===== config.mk =====
export PLATFORM = ihp-sg13g2
export DESIGN_NAME = split_bus_arbiter
export DESIGN_NICKNAME = d
export VERILOG_FILES = /design/src/rtl/split_bus_arbiter.sv
export SDC_FILE = /design/constraint.sdc
export NUM_CORES = 1
export LEC_CHECK = 0
export BUFFER_PORTS_ARGS = -buffer_cell sg13g2_buf_2
export CAP_MARGIN = 5
export CORE_MARGIN = 20
export CORE_UTILIZATION = 45
export CTS_BUF_LIST = sg13g2_buf_8 sg13g2_buf_16
export CTS_CLUSTER_SIZE = 6
export DETAILED_ROUTE_END_ITERATION = 8
export MAX_ROUTING_LAYER = Metal4
export PLACE_DENSITY = 0.69
export RECOVER_POWER = 25
export SLEW_MARGIN = 30
export SYNTH_ARGS = -nofsm -noshare
export SYNTH_HDL_FRONTEND = slang
export SYNTH_SLANG_ARGS = --single-unit

===== constraint.sdc =====
create_clock -name clk -period 1.3 [get_ports clk]
set_input_delay 0.065 -clock clk [delete_from_list [all_inputs] [get_ports clk]]
set_output_delay 0.065 -clock clk [all_outputs]
set_load 0.05 [all_outputs]

===== src/rtl/split_bus_arbiter.sv =====
// split_bus_arbiter
//   Two-master serial bus arbiter with split-transaction support. Grants the
//   shared bus to one master, shifts in the bit-serial slave address from the
//   owner's tx line (start bit 0, then ADDR_W bits MSB first), then follows
//   the slave handshake. A slave split parks the owner with its address
//   saved. A later split_release resumes that master directly in WAIT_SLV.
//
// Ports
//   clk            bus clock, rising edge
//   rstn           synchronous reset, active high (1 resets on the next edge)
//   m1_req/m2_req  level bus requests
//   m1_tx/m2_tx    master serial lines, idle high
//   slv_ready      slave accepted the transaction
//   slv_split      slave defers the transaction (split)
//   slv_responded  slave finished the transaction
//   split_release  bit i: slave ready to resume master i+1
//   m1_gnt/m2_gnt  bus grants, mutually exclusive
//   m1_split/m2_split  master parked in split
//   addr           captured or restored slave address
//   addr_rdy       one-cycle strobe, addr valid
//   owner          0 = m1, 1 = m2, valid while a grant is high
//   timeout        one-cycle strobe on forced release
module split_bus_arbiter #(
  parameter int unsigned ADDR_W  = 2,
  parameter int unsigned RR_EN   = 1,
  parameter int unsigned TIMEOUT = 64
) (
  input  logic              clk,
  input  logic              rstn,
  input  logic              m1_req,
  input  logic              m2_req,
  input  logic              m1_tx,
  input  logic              m2_tx,
  input  logic              slv_ready,
  input  logic              slv_split,
  input  logic              slv_responded,
  input  logic [1:0]        split_release,
  output logic              m1_gnt,
  output logic              m2_gnt,
  output logic              m1_split,
  output logic              m2_split,
  output logic [ADDR_W-1:0] addr,
  output logic              addr_rdy,
  output logic              owner,
  output logic              timeout
);

  localparam int unsigned CNT_W = (TIMEOUT > 1) ? $clog2(TIMEOUT) : 1;
  localparam int unsigned BIT_W = (ADDR_W > 1) ? $clog2(ADDR_W) : 1;
  localparam logic [CNT_W-1:0] TMO_LAST = CNT_W'(TIMEOUT - 1);
  localparam logic [BIT_W-1:0] BIT_LAST = BIT_W'(ADDR_W - 1);

  typedef enum logic [2:0] {
    IDLE,
    GRANT,
    ADDR,
    WAIT_SLV,
    DATA
  } state_t;

  state_t            state, state_nxt;
  logic [BIT_W-1:0]  bitcnt, bitcnt_nxt;
  logic [ADDR_W-1:0] shift, shift_nxt;
  logic [CNT_W-1:0]  tmo_cnt, tmo_nxt;
  logic              last_owner, last_nxt;
  logic [ADDR_W-1:0] sav1, sav1_nxt;
  logic [ADDR_W-1:0] sav2, sav2_nxt;
  logic              gnt1_nxt, gnt2_nxt;
  logic              split1_nxt, split2_nxt;
  logic [ADDR_W-1:0] addr_nxt;
  logic              addr_rdy_nxt;
  logic              owner_nxt;
  logic              timeout_nxt;

  logic              own_tx;
  logic              own_req;
  logic              elig1, elig2;
  logic              win;
  logic              tmo_hit;
  logic              force_rel;

  // Next-state and registered-output computation
  always_comb begin
    state_nxt    = state;
    bitcnt_nxt   = bitcnt;
    shift_nxt    = shift;
    tmo_nxt      = tmo_cnt;
    last_nxt     = last_owner;
    sav1_nxt     = sav1;
    sav2_nxt     = sav2;
    gnt1_nxt     = m1_gnt;
    gnt2_nxt     = m2_gnt;
    split1_nxt   = m1_split;
    split2_nxt   = m2_split;
    addr_nxt     = addr;
    addr_rdy_nxt = 1'b0;
    owner_nxt    = owner;
    timeout_nxt  = 1'b0;
    win          = 1'b0;
    force_rel    = 1'b0;

    own_tx  = owner ? m2_tx : m1_tx;
    own_req = owner ? m2_req : m1_req;
    elig1   = m1_req & ~m1_split;
    elig2   = m2_req & ~m2_split;
    tmo_hit = (tmo_cnt == TMO_LAST);

    case (state)
      IDLE: begin
        // Resumed splits beat new requests; m1 resumes first on a double release
        if (split_release[0] && m1_split) begin
          split1_nxt   = 1'b0;
          owner_nxt    = 1'b0;
          gnt1_nxt     = 1'b1;
          addr_nxt     = sav1;
          addr_rdy_nxt = 1'b1;
          state_nxt    = WAIT_SLV;
        end else if (split_release[1] && m2_split) begin
          split2_nxt   = 1'b0;
          owner_nxt    = 1'b1;
          gnt2_nxt     = 1'b1;
          addr_nxt     = sav2;
          addr_rdy_nxt = 1'b1;
          state_nxt    = WAIT_SLV;
        end else if (elig1 || elig2) begin
          // On a tie round-robin picks the master that did not own the bus last
          if (elig1 && elig2) begin
            win = (RR_EN != 0) ? ~last_owner : 1'b0;
          end else begin
            win = elig2;
          end
          owner_nxt = win;
          gnt1_nxt  = ~win;
          gnt2_nxt  = win;
          state_nxt = GRANT;
        end
      end

      GRANT: begin
        if (!own_req) begin
          gnt1_nxt  = 1'b0;
          gnt2_nxt  = 1'b0;
          state_nxt = IDLE;
        end else if (!own_tx) begin
          bitcnt_nxt = '0;
          state_nxt  = ADDR;
        end else if (tmo_hit) begin
          force_rel = 1'b1;
        end
      end

      ADDR: begin
        // Shift MSB first; the last bit goes straight into addr
        shift_nxt = ADDR_W'({shift, own_tx});
        if (bitcnt == BIT_LAST) begin
          addr_nxt     = shift_nxt;
          addr_rdy_nxt = 1'b1;
          state_nxt    = WAIT_SLV;
        end else begin
          bitcnt_nxt = BIT_W'(bitcnt + 1'b1);
        end
      end

      WAIT_SLV: begin
        if (slv_ready) begin
          state_nxt = DATA;
        end else if (slv_split) begin
          if (owner) begin
            split2_nxt = 1'b1;
            sav2_nxt   = addr;
          end else begin
            split1_nxt = 1'b1;
            sav1_nxt   = addr;
          end
          gnt1_nxt  = 1'b0;
          gnt2_nxt  = 1'b0;
          state_nxt = IDLE;
        end else if (tmo_hit) begin
          force_rel = 1'b1;
        end
      end

      DATA: begin
        if (slv_responded) begin
          gnt1_nxt  = 1'b0;
          gnt2_nxt  = 1'b0;
          last_nxt  = owner;
          state_nxt = IDLE;
        end else if (tmo_hit) begin
          force_rel = 1'b1;
        end
      end

      default: begin
        gnt1_nxt  = 1'b0;
        gnt2_nxt  = 1'b0;
        state_nxt = IDLE;
      end
    endcase

    // Forced release leaves split flags alone
    if (force_rel) begin
      timeout_nxt = 1'b1;
      gnt1_nxt    = 1'b0;
      gnt2_nxt    = 1'b0;
      last_nxt    = owner;
      state_nxt   = IDLE;
    end

    // Watchdog restarts on every state change, counts only in bounded states
    if (state_nxt != state) begin
      tmo_nxt = '0;
    end else if (state == GRANT || state == WAIT_SLV || state == DATA) begin
      tmo_nxt = CNT_W'(tmo_cnt + 1'b1);
    end
  end

  // State and output registers
  always_ff @(posedge clk) begin
    if (rstn) begin
      state      <= IDLE;
      bitcnt     <= '0;
      shift      <= '0;
      tmo_cnt    <= '0;
      last_owner <= 1'b1;
      sav1       <= '0;
      sav2       <= '0;
      m1_gnt     <= 1'b0;
      m2_gnt     <= 1'b0;
      m1_split   <= 1'b0;
      m2_split   <= 1'b0;
      addr       <= '0;
      addr_rdy   <= 1'b0;
      owner      <= 1'b0;
      timeout    <= 1'b0;
    end else begin
      state      <= state_nxt;
      bitcnt     <= bitcnt_nxt;
      shift      <= shift_nxt;
      tmo_cnt    <= tmo_nxt;
      last_owner <= last_nxt;
      sav1       <= sav1_nxt;
      sav2       <= sav2_nxt;
      m1_gnt     <= gnt1_nxt;
      m2_gnt     <= gnt2_nxt;
      m1_split   <= split1_nxt;
      m2_split   <= split2_nxt;
      addr       <= addr_nxt;
      addr_rdy   <= addr_rdy_nxt;
      owner      <= owner_nxt;
      timeout    <= timeout_nxt;
    end
  end

endmodule


# Word-level counts from Yosys, hierarchy flattened
# Cells that the tools add are included.
[classes]
n_eq_ne = 22
reduce_logical = 25
n_mux = 65
n_addsub = 2
bitwise = 9
[op_table]
columns = ["operator", "count"]
rows = [
  ["2-to-1 mux 1 bit", 43],
  ["2-to-1 mux 3 bit", 10],
  ["inequality test 2 bit (second input constant)", 12],
  ["case mux 3 bit (5 select lines)", 1],
  ["AND reduction 7 bit", 2],
  ["inequality test 3 bit (second input constant)", 4],
  ["case mux 1 bit (5 select lines)", 2],
  ["nonzero test 2 bit", 5],
  ["case mux 1 bit (2 select lines)", 4],
  ["AND reduction 4 bit", 2],
  ["NOT 1 bit", 7],
  ["adder 6 x 1 -> 6 bit (second input constant)", 1],
  ["equality test 3 x 2 -> 1 bit (second input constant)", 2],
  ["equality test 6 bit (second input constant)", 1],
  ["2-to-1 mux 2 bit", 3],
  ["AND reduction 3 bit", 2],
  ["AND reduction 6 bit", 1],
  ["AND reduction 5 bit", 1],
  ["case mux 2 bit (2 select lines)", 1],
  ["AND reduction 2 bit", 2],
  ["OR reduction 2 bit", 2],
  ["equality test 3 x 1 -> 1 bit (second input constant)", 1],
  ["equality test 3 bit (second input constant)", 1],
  ["logical AND 1 bit", 3],
  ["other kinds (7)", 10],
]
[totals]
inputBits = 11
wordCells = 138
ff_bits = 25

# Depth between registers and ports, before layout
# Gate-level depths: netlist of run 1.
[depth]
depth_word = 13
mapped_depth = 7
ltp_nobuf = 5

# Least setup slack after synthesis of run 1
# OpenSTA, ideal clock, no wires.
[synth_path]
path_kind = "register to register"
from = "reg owner"
to = "reg tmo_cnt[0]"
synth_period_minus_slack_ns = 1.335
path_stages_with_launch = 7
arrival_time_ns = 1.216
setup_time_ns = 0.119
required_time_ns = 1.181
slack_ns = -0.035
cell_sequence = "dfrbpq_1 buf_8 mux2_1 and3_1 a221oi_1 a21oi_2 mux2_1"
[synth_between]
elab_chain_len = 7
[synth_rtl]
columns = ["item", "line", "source"]
rows = [
  ["from (decl)", "44", "output logic owner,"],
  ["from (signal assigned)", "250", "owner <= owner_nxt;"],
  ["2-to-1 mux 1 bit", "102", "own_tx = owner ? m2_tx : m1_tx;"],
  ["2-to-1 mux 3 bit or 2-to-1 mux 1 bit (tied branches)", "144", "end else if (!own_tx) begin"],
  ["2-to-1 mux 3 bit or 2-to-1 mux 1 bit (tied branches)", "140", "if (!own_req) begin"],
  ["case mux 3 bit (5 select lines) or case mux 1 bit (3 select lines) (tied branches)", "108", "case (state)"],
  ["2-to-1 mux 3 bit *", "202", "if (force_rel) begin"],
  ["inequality test 3 bit *", "211", "if (state_nxt != state) begin"],
  ["OR reduction 2 bit (no line) *", "n/a", ""],
  ["to (signal assigned)", "240", "tmo_cnt <= tmo_nxt;"],
  ["to (decl)", "64", "logic [CNT_W-1:0] tmo_cnt, tmo_nxt;"],
]
# Every way passes the cells marked *; elsewhere a longest branch is shown, timed or not.
# A chain may end at the register's enable or synchronous reset.

# Final worst setup path of run 1
[layout_path]
from = "reg state[0]"
to = "reg tmo_cnt[1]"
[layout_between]
elab_chain_len = 7
[layout_rtl]
columns = ["item", "line", "source"]
rows = [
  ["from (decl)", "61", "state_t state, state_nxt;"],
  ["from (signal assigned)", "237", "state <= state_nxt;"],
  ["2-to-1 mux 3 bit", "125", "end else if (elig1 || elig2) begin"],
  ["2-to-1 mux 3 bit", "118", "end else if (split_release[1] && m2_split) begin"],
  ["2-to-1 mux 3 bit", "111", "if (split_release[0] && m1_split) begin"],
  ["case mux 3 bit (5 select lines)", "108", ""],
  ["2-to-1 mux 3 bit", "202", ""],
  ["inequality test 3 bit", "211", ""],
  ["OR reduction 2 bit (no line)", "n/a", ""],
]
# Several ways; a longest one is shown, not always the timed one.

==> results of run 1 <==
-- what timing repair did --
action | in CTS | in global routing
endpoints found under the setup margin | 0 | 12
setup buffers | 0 | 2
hold buffers | 0 | 0
resized for setup | 0 | 3
-- layout make-up --
class | instances | area share [%]
inverter | 9 | 1.44
tie | 25 | 5.33
multi-input combinational | 151 | 45.1
sequential | 25 | 36.0
timing repair buffer | 32 | 8.20
clock inverter | 3 | 0.479
clock buffer | 5 | 3.46
-- through the flow --
stage | cells | cell area, µm² | setup WS, ns
after global placement | 240 | 3240 | 0.0320
after global routing | 250 | 3410 | 0.00321
final | 250 | 3410 | 0.0859
after floorplan | 218 | 3080 | 0.0625
after CTS | 248 | 3370 | 0.0282
after detailed placement | 240 | 3240 | 0.0406
-- kinds of logic after synthesis --
kind of cell    synth area share (%)
compound gates                  17.2
simple gates                    26.7
other cells                    0.250
buf+inv                         5.18
mux                             7.55
xor+xnor                       0.998
flops                           42.1
-- metal layers --
layer   vias to the layer above  GRT usage [%]
Metal3                       24           7.86
Metal4                        0              0
Metal5                        -              -
Metal2                      641           13.7
Metal1                      791              -
-- layout by cell type, fill, tap and decap left out, types with 4 or more instances in the layout --
master,instances
a221oi_1,5
a21oi_1,23
tiehi,25
nor2_1,18
nand2_1,15
nand2b_1,6
buf_1,17
inv_1,12
mux2_1,11
dfrbpq_1,24
and2_1,7
and3_1,4
nand3_1,4
o21ai_1,15
buf_2,13
nor3_1,17
buf_8,6
-- flip-flops by register name (all words and copies together), names as in the netlist --
name	flops
tmo_cnt	6
state	3
addr	2
sav1	2
sav2	2
addr_rdy	1
bitcnt	1
last_owner	1
m1_gnt	1
m1_split	1
m2_gnt	1
m2_split	1
owner	1
shift	1
timeout	1
-- power groups by stage --
| stage | registers, mW | clock network, mW | logic (mW) |
|---|---|---|---|
| after global routing | 1.08 | 0.531 | 0.239 |
| after floorplan | 1.10 | 0 | 0.157 |
| after global placement | 1.09 | 0 | 0.206 |
| final | 1.08 | 0.490 | 0.221 |
| after CTS | 1.08 | 0.498 | 0.206 |
| after detailed placement | 1.09 | 0 | 0.205 |
-- worst paths after layout --
path | from | slack (ns) | endpoint
hold / removal | rstn | 0.09 | shift[0]
hold reg to reg | sav1[1] | 0.31 | sav1[1]
setup reg to reg | state[0] | 0.09 | tmo_cnt[1]
setup / recovery | state[0] | 0.09 | tmo_cnt[1]
==> results.tsv, run 1 <==
metric	value	unit
status	complete, no violations	
boundary pin count	20	
PwrDens	526	mW/mm²
Area Overhead vs Synth	17.1	%
root buf cell	buf_8	
Nets	260	
Synth Instances	194	
FF/Latch Area	0.00123	mm²
CTS Buffer Depth	2	
worst slew pin tran	0.222	ns
RSZ-0062 raised after global routing	false	
Site Rows	20	
worst path cell trace	buf_1 -> nor3_1 -> a22oi_1 -> a21oi_2 -> a21oi_2 -> buf_8 -> mux2_1	
arrival time worst endpoint	1.24	ns
Worst EP required	1.33	ns
achievable clock frequency	824	MHz
Mapped Avg Cell Area	15.0	µm²
Cells on Worst Hold Path	2	
CTS Buf Count	5	
share of cells above drive strength 1	11.2	%
# DRC	0	
Max FO, Critical Path	8	
VDD IR-drop max	9720	µV
GP Congestion	0.591	
minimum clock period	1.21	ns
total power	1.79	mW
via count of the first global-routing pass	1475	
MaxCap Viol Count	0	
Sink Count	25	
yosys synthesis warning count	1	
GR Overflow Total	0	
DIE AREA	0.0145	mm²
wire length on Metal4	135	µm
Layout Skew	0.000708	ns
post-synth cell types	33	
startpoint types	flop	
Finished Core Util	56.2	%
Flop pwr share	60.3	%
relative slew slack	91.2	%
CTS tree	done	
Yosys top cell area share	42.1	%
top cells by area, synth	dfrbpq_1 (42%), a21oi_1 (7.5%), mux2_1 (6.9%), nor3_1 (5.3%), o21ai_1 (4.7%)	
Critical Path Stages	7	
Crit path buffers/inverters	2	
Final setup viols	0	
most used cell, CP	a21oi_2	
Starting Density	48.0	%
DRT Metal2 WL	2920	µm
Crit Path Class	flop to flop	
max-fanout violation count	0	
DRT iter0 DRCs	131	
crit-path max cell delay	0.23	ns
sequential area share after synthesis	42.1	%
Hold WS	0.0899	ns
n_diodes	0	
switching share of power	19.2	%
antenna violations before repair	0	
Leakage	178	nW
DRT Pass-1 Iters	4	
Worst Reg-to-Reg Cells	7	
area of the core	0.00606	mm²
routed wl Metal3	2170	µm
commonest cells in the netlist	dfrbpq_1 (25), a21oi_1 (24), nor2_1 (18), nor3_1 (17)	
synthesized area	0.00291	mm²
Routed Antenna Nets	0	
Top FF cell, synth	dfrbpq_1	
Worst setup EP type	flop	
H-tree depth	2	
Port Buffers	19	
DR vias/cell	5.82	
Total GRT Usage	7.24	%
Final Hold Vio Count	0	
Comb pwr share	12.3	%
setup TNS	0	ns
routed via count	1456	
die height	120	µm
final worst path period share	93.4	%
P_sw	0.344	mW
Final Max Tran Viols	0	
clock slew at reported path FFs	0.03	ns
count leader, synth	dfrbpq_1	
P_int	1.45	mW
die width	120	µm
area leader, netlist	dfrbpq_1	
tap cell count	0	
Synth Register Bits	25	
Fillers	362	
final WL	5220	µm
clock network fraction of total power	27.3	%
top layer in use	Metal4	
critical path's top delay family	compound AO/OA/AOI/OAI gates	
slowest cell on the critical path	dfrbpq_1	
WL/cell	20.9	µm
area occupied by multi-input gates	0.00153	mm²
Clock Latency Late Sink	0.15	ns
pin count of the biggest net entering global routing	9	
Min-Delay Path Class	primary input to flop	
post-DP HPWL	4170	µm
first-pass GRT wire length	8440	µm
Note: power is estimated with default switching activity, not from simulation.
==> run 2: changes to the inputs <==
==> constraint.sdc (replaced) <==
create_clock -name clk -period 1.3 [get_ports clk]
set_input_delay 0.195 -clock clk [delete_from_list [all_inputs] [get_ports clk]]
set_output_delay 0.195 -clock clk [all_outputs]
set_load 0.05 [all_outputs]
==> run 2 against run 1 <==
Against the previous run: worst hold slack gained 0.14 ns; flip-flop and latch count unchanged; cell area rose by 2.0%; critical endpoint is now tmo_cnt[5].
==> results.tsv, run 2 (synthesis gave the netlist of run 1 again) <==
metric	value	unit
area of the core	0.00606	mm²
Min-Delay Path Class	primary input to flop	
most common cell after layout, fill and taps aside	tiehi	
DIE AREA	0.0145	mm²
boundary pin count	20	
Port Buffers	19	
post-DP HPWL	4250	µm
die width	120	µm
arrival time worst endpoint	1.25	ns
Place WS	0.0396	ns
minimum clock period	1.22	ns
Flop pwr share	60.1	%
setup TNS	0	ns
Final setup viols	0	
pin count of the biggest net entering global routing	9	
P_sw	0.344	mW
Worst EP required	1.32	ns
via count of the first global-routing pass	1536	
H-tree depth	2	
Finished Layout Cells	258	
share of cells above drive strength 1	12.4	%
DRT Pass-1 Iters	4	
status	complete, no violations	
GR Overflow Total	0	
VDD IR-drop max	4270	µV
Starting Density	48.0	%
Comb pwr share	13.1	%
root buf cell	buf_8	
routed via count	1463	
DRT iter0 DRCs	55	
PwrDens	518	mW/mm²
CTS tree	done	
r2r setup slk	0.08	ns
CTS Buffer Depth	2	
worst reg2reg startpoint	state[0]	
startpoint types	flop	
Worst setup EP type	flop	
Routed Antenna Nets	0	
Area Overhead vs Synth	19.4	%
worst slew pin tran	0.221	ns
Top Registers	tmo_cnt (6), state (3)	
Max FO, Critical Path	6	
# DRC	0	
GP Congestion	0.591	
first-pass GRT wire length	8500	µm
Final Hold Vio Count	0	
max-fanout violation count	0	
CTS Hold Buffers Added	0	
achievable clock frequency	818	MHz
CTS Buf Count	5	
max FFs per register	6	
critical path endpoint	tmo_cnt[5]	
P_int	1.46	mW
antenna violations before repair	0	
final worst path period share	94.1	%
post-route setup slack	0.0772	ns
Total GRT Usage	7.27	%
most frequent cells in the layout	tiehi (25), buf_1 (24), a21oi_1 (23), dfrbpq_1 (23), nor2_1 (18)	
MaxCap Viol Count	0	
placed cells	246	
final WL	5260	µm
DRT Metal2 WL	2900	µm
wire length on Metal4	43	µm
n_diodes	0	
clock slew at reported path FFs	0.03	ns
Leakage	171	nW
CP startpoint	state[0]	
r2r endpoint	tmo_cnt[5]	
WL/cell	20.4	µm
Clock Latency Late Sink	0.14	ns
Sink Count	25	
die height	120	µm
Nets	268	
Layout Skew	0.00258	ns
switching share of power	19.1	%
Biggest register	tmo_cnt	
routed wl Metal3	2310	µm
Final Max Tran Viols	0	
relative slew slack	91.2	%
Site Rows	20	
Crit Path Class	flop to flop	
DR vias/cell	5.67	
Worst Reg-to-Reg Cells	8	
tap cell count	0	
clock network fraction of total power	26.9	%
RSZ-0062 raised after global routing	false	
## run 2: repair_timing
action / in CTS / in global routing
setup buffers: 0 / 4
endpoints found under the setup margin: 0 / 7
gates resized for setup: 0 / 6
## run 2: per-layer routing
metal / vias up / track usage (%) / part of all wire [%]
Metal1: 804 / - / -
Metal2: 637 / 12.8 / 55
Metal3: 22 / 8.61 / 44
Metal4: 0 / 0 / 0.82
Metal5: - / - / 0
## run 2: power by group through the flow
stage	Clock, mW	Combinational (mW)	Sequential (mW)
CTS	0.493	0.220	1.08
detailed placement	0	0.219	1.09
global route	0.521	0.258	1.08
floorplan	0	0.157	1.10
global placement	0	0.218	1.09
finish	0.483	0.235	1.08
## run 2: how the worst min path moves through the flow
stage | from | to | slack (ns) | depth (start not counted)
after global routing | rstn | addr_rdy | 0.23 | 2
after floorplan | sav1[1] | sav1[1] | 0.28 | 2
after detailed placement | m2_gnt | m2_gnt | 0.30 | 2
after global placement | m2_gnt | m2_gnt | 0.30 | 2
after CTS | rstn | addr_rdy | 0.22 | 2
final | rstn | addr_rdy | 0.23 | 2
## run 2: cell type report
cell class | instances | area, µm²
clock buffers | 5 | 118
clock inverters | 3 | 16.3
fillers | 370 | 2590
inverters | 9 | 49.0
multi-input cells | 151 | 1550
flip-flops and latches | 25 | 1230
tie cells | 25 | 181
repair buffers | 40 | 334
## run 2: worst max-delay path: stages, from the launching register on
cell      delay, ns
dfrbpq_1       0.21
buf_2          0.12
buf_1          0.11
and2_1         0.11
and2_1         0.10
a221oi_1       0.06
a21oi_2        0.11
buf_2          0.11
mux2_1         0.16
## run 2: stage by stage
| step | total power [mW] | utilization (%) | instance area (µm²) | hold slack (ns) |
|---|---|---|---|---|
| 2_1_floorplan | 1.26 | - | 3080 | 0.285 |
| 4_1_cts | 1.79 | 56.6 | 3430 | 0.218 |
| 3_3_place_gp | 1.31 | 54.4 | 3300 | 0.297 |
| 5_1_grt | 1.86 | 57.3 | 3470 | 0.228 |
| 3_5_place_dp | 1.31 | 54.4 | 3300 | 0.295 |
| 6_report | 1.80 | 57.3 | 3470 | 0.229 |
==> run 3: changes to the inputs <==
CORE_MARGIN = 17   (was 20)
CORE_UTILIZATION = 30   (was 45)
PLACE_DENSITY = 0.51   (was 0.69)
==> run 3 against run 2 <==
Against the previous run: fmax up 3.9%; combinational power down 3%; via count up 0.82%; worst hold slack better by 0.0089 ns; non-clock buffer count down 1; sequential share of layout area about the same; clock skew about the same; first-iteration DRC count up 62%.
==> results.tsv, run 3 (synthesis gave the netlist of run 1 again) <==
metric	value	unit
status	complete, no violations	
achievable clock frequency	849	MHz
arrival time worst endpoint	1.21	ns
worst slew pin tran	0.221	ns
setup TNS	0	ns
r2r setup slk	0.12	ns
Port Buffers	19	
crit-path max cell delay	0.22	ns
share of cells above drive strength 1	10.9	%
most common cell after layout, fill and taps aside	tiehi	
Min-Delay Path Class	primary input to flop	
MaxCap Viol Count	0	
area occupied by multi-input gates	0.00153	mm²
routed via count	1475	
Starting Density	31.4	%
Total GRT Usage	6.24	%
die height	132	µm
most used cell, CP	mux2_1	
max-fanout violation count	0	
DRT Pass-1 Iters	4	
n_diodes	0	
Sink Count	25	
post-DP HPWL	4420	µm
slowest cell on the critical path	dfrbpq_2	
# DRC	0	
DR vias/cell	5.74	
Crit Path Class	flop to flop	
pin count of the biggest net entering global routing	9	
Nets	267	
WL/cell	21.5	µm
Worst Reg-to-Reg Cells	6	
minimum clock period	1.18	ns
tap cell count	0	
Final Max Tran Viols	0	
post-route setup slack	0.123	ns
area of the core	0.00925	mm²
VDD IR-drop max	8610	µV
Cells on Worst Hold Path	2	
final WL	5510	µm
root buf cell	buf_8	
Fillers	622	
Crit path buffers/inverters	1	
Final Hold Vio Count	0	
CTS Buf Count	5	
Area Overhead vs Synth	19.1	%
PwrDens	520	mW/mm²
Leakage	371	nW
DRT iter0 DRCs	89	
RSZ-0062 raised after global routing	false	
FF/Latch Area	0.00123	mm²
worst path cell trace	mux2_1 -> and3_1 -> a221oi_1 -> a21oi_2 -> buf_8 -> mux2_1	
worst reg2reg startpoint	owner	
CTS Buffer Depth	2	
Worst setup EP type	flop	
antenna violations before repair	0	
critical path's top delay family	multiplexers	
Max FO, Critical Path	6	
Routed Antenna Nets	0	
DIE AREA	0.0175	mm²
via count of the first global-routing pass	1567	
H-tree depth	2	
boundary pin count	20	
hold path endpoint	addr[1]	
hold path start	rstn	
Top Registers	tmo_cnt (6), state (3)	
r2r endpoint	tmo_cnt[2]	
Finished Core Util	37.4	%
Final setup viols	0	
Site Rows	25	
startpoint types	flop	
GR Overflow Total	0	
max FFs per register	6	
die width	132	µm
Layout Skew	0.00266	ns
GP Congestion	0.577	
clock slew at reported path FFs	0.03	ns
CTS tree	done	
Worst EP required	1.33	ns
relative slew slack	91.2	%
Biggest register	tmo_cnt	
first-pass GRT wire length	8910	µm
final worst path period share	90.6	%
Place WS	0.100	ns
most frequent cells in the layout	tiehi (25), a21oi_1 (24), dfrbpq_1 (24), buf_1 (24)	
Clock Latency Late Sink	0.15	ns
## run 3: power breakdown
part | internal (mW) | total [mW] | switching [mW]
registers | 1.07 | 1.08 | 0.0164
logic | 0.0968 | 0.229 | 0.132
clock network | 0.291 | 0.489 | 0.197
## run 3: per-stage QoR
stage,hold WS (ns),instance area [µm²],power (mW),cells
after floorplan,0.285,3080,1.26,218
after global placement,0.298,3310,1.31,248
after detailed placement,0.296,3310,1.31,248
after CTS,0.231,3450,1.81,256
after global routing,0.238,3460,1.88,257
final,0.238,3460,1.80,257
## run 3: worst max path at each step
stage / from / end / slack, ns / cells after the start
final: owner / tmo_cnt[2] / 0.12 / 6
after global placement: m2_req / tmo_cnt[2] / 0.11 / 6
after global routing: state[1] / tmo_cnt[2] / 0.04 / 7
after detailed placement: m2_req / tmo_cnt[2] / 0.10 / 6
after floorplan: owner / tmo_cnt[0] / 0.06 / 6
after CTS: state[0] / m2_split / 0.09 / 6
## run 3: layout make-up
class	instances	area share [%]
clock buffer	5	3.40
clock inverter	3	0.471
inverter	9	1.41
multi-input combinational	151	44.3
sequential	25	35.4
tie	25	5.24
timing repair buffer	39	9.80
## run 3: what timing repair did
action	CTS	global route
gates resized for setup	0	2
endpoints found under the setup margin	0	3
setup buffers	0	1
endpoints found under the hold margin	0	0
hold buffers	0	0
## run 3: per-layer routing
| layer | wire [µm] | GRT usage [%] | share of wire [%] | vias to the layer above |
|---|---|---|---|---|
| Metal1 | - | - | - | 803 |
| Metal2 | 2790 | 10.3 | 51 | 657 |
| Metal3 | 2670 | 7.87 | 48 | 15 |
| Metal4 | 60 | 0 | 1.1 | 0 |
| Metal5 | 0 | - | 0 | - |
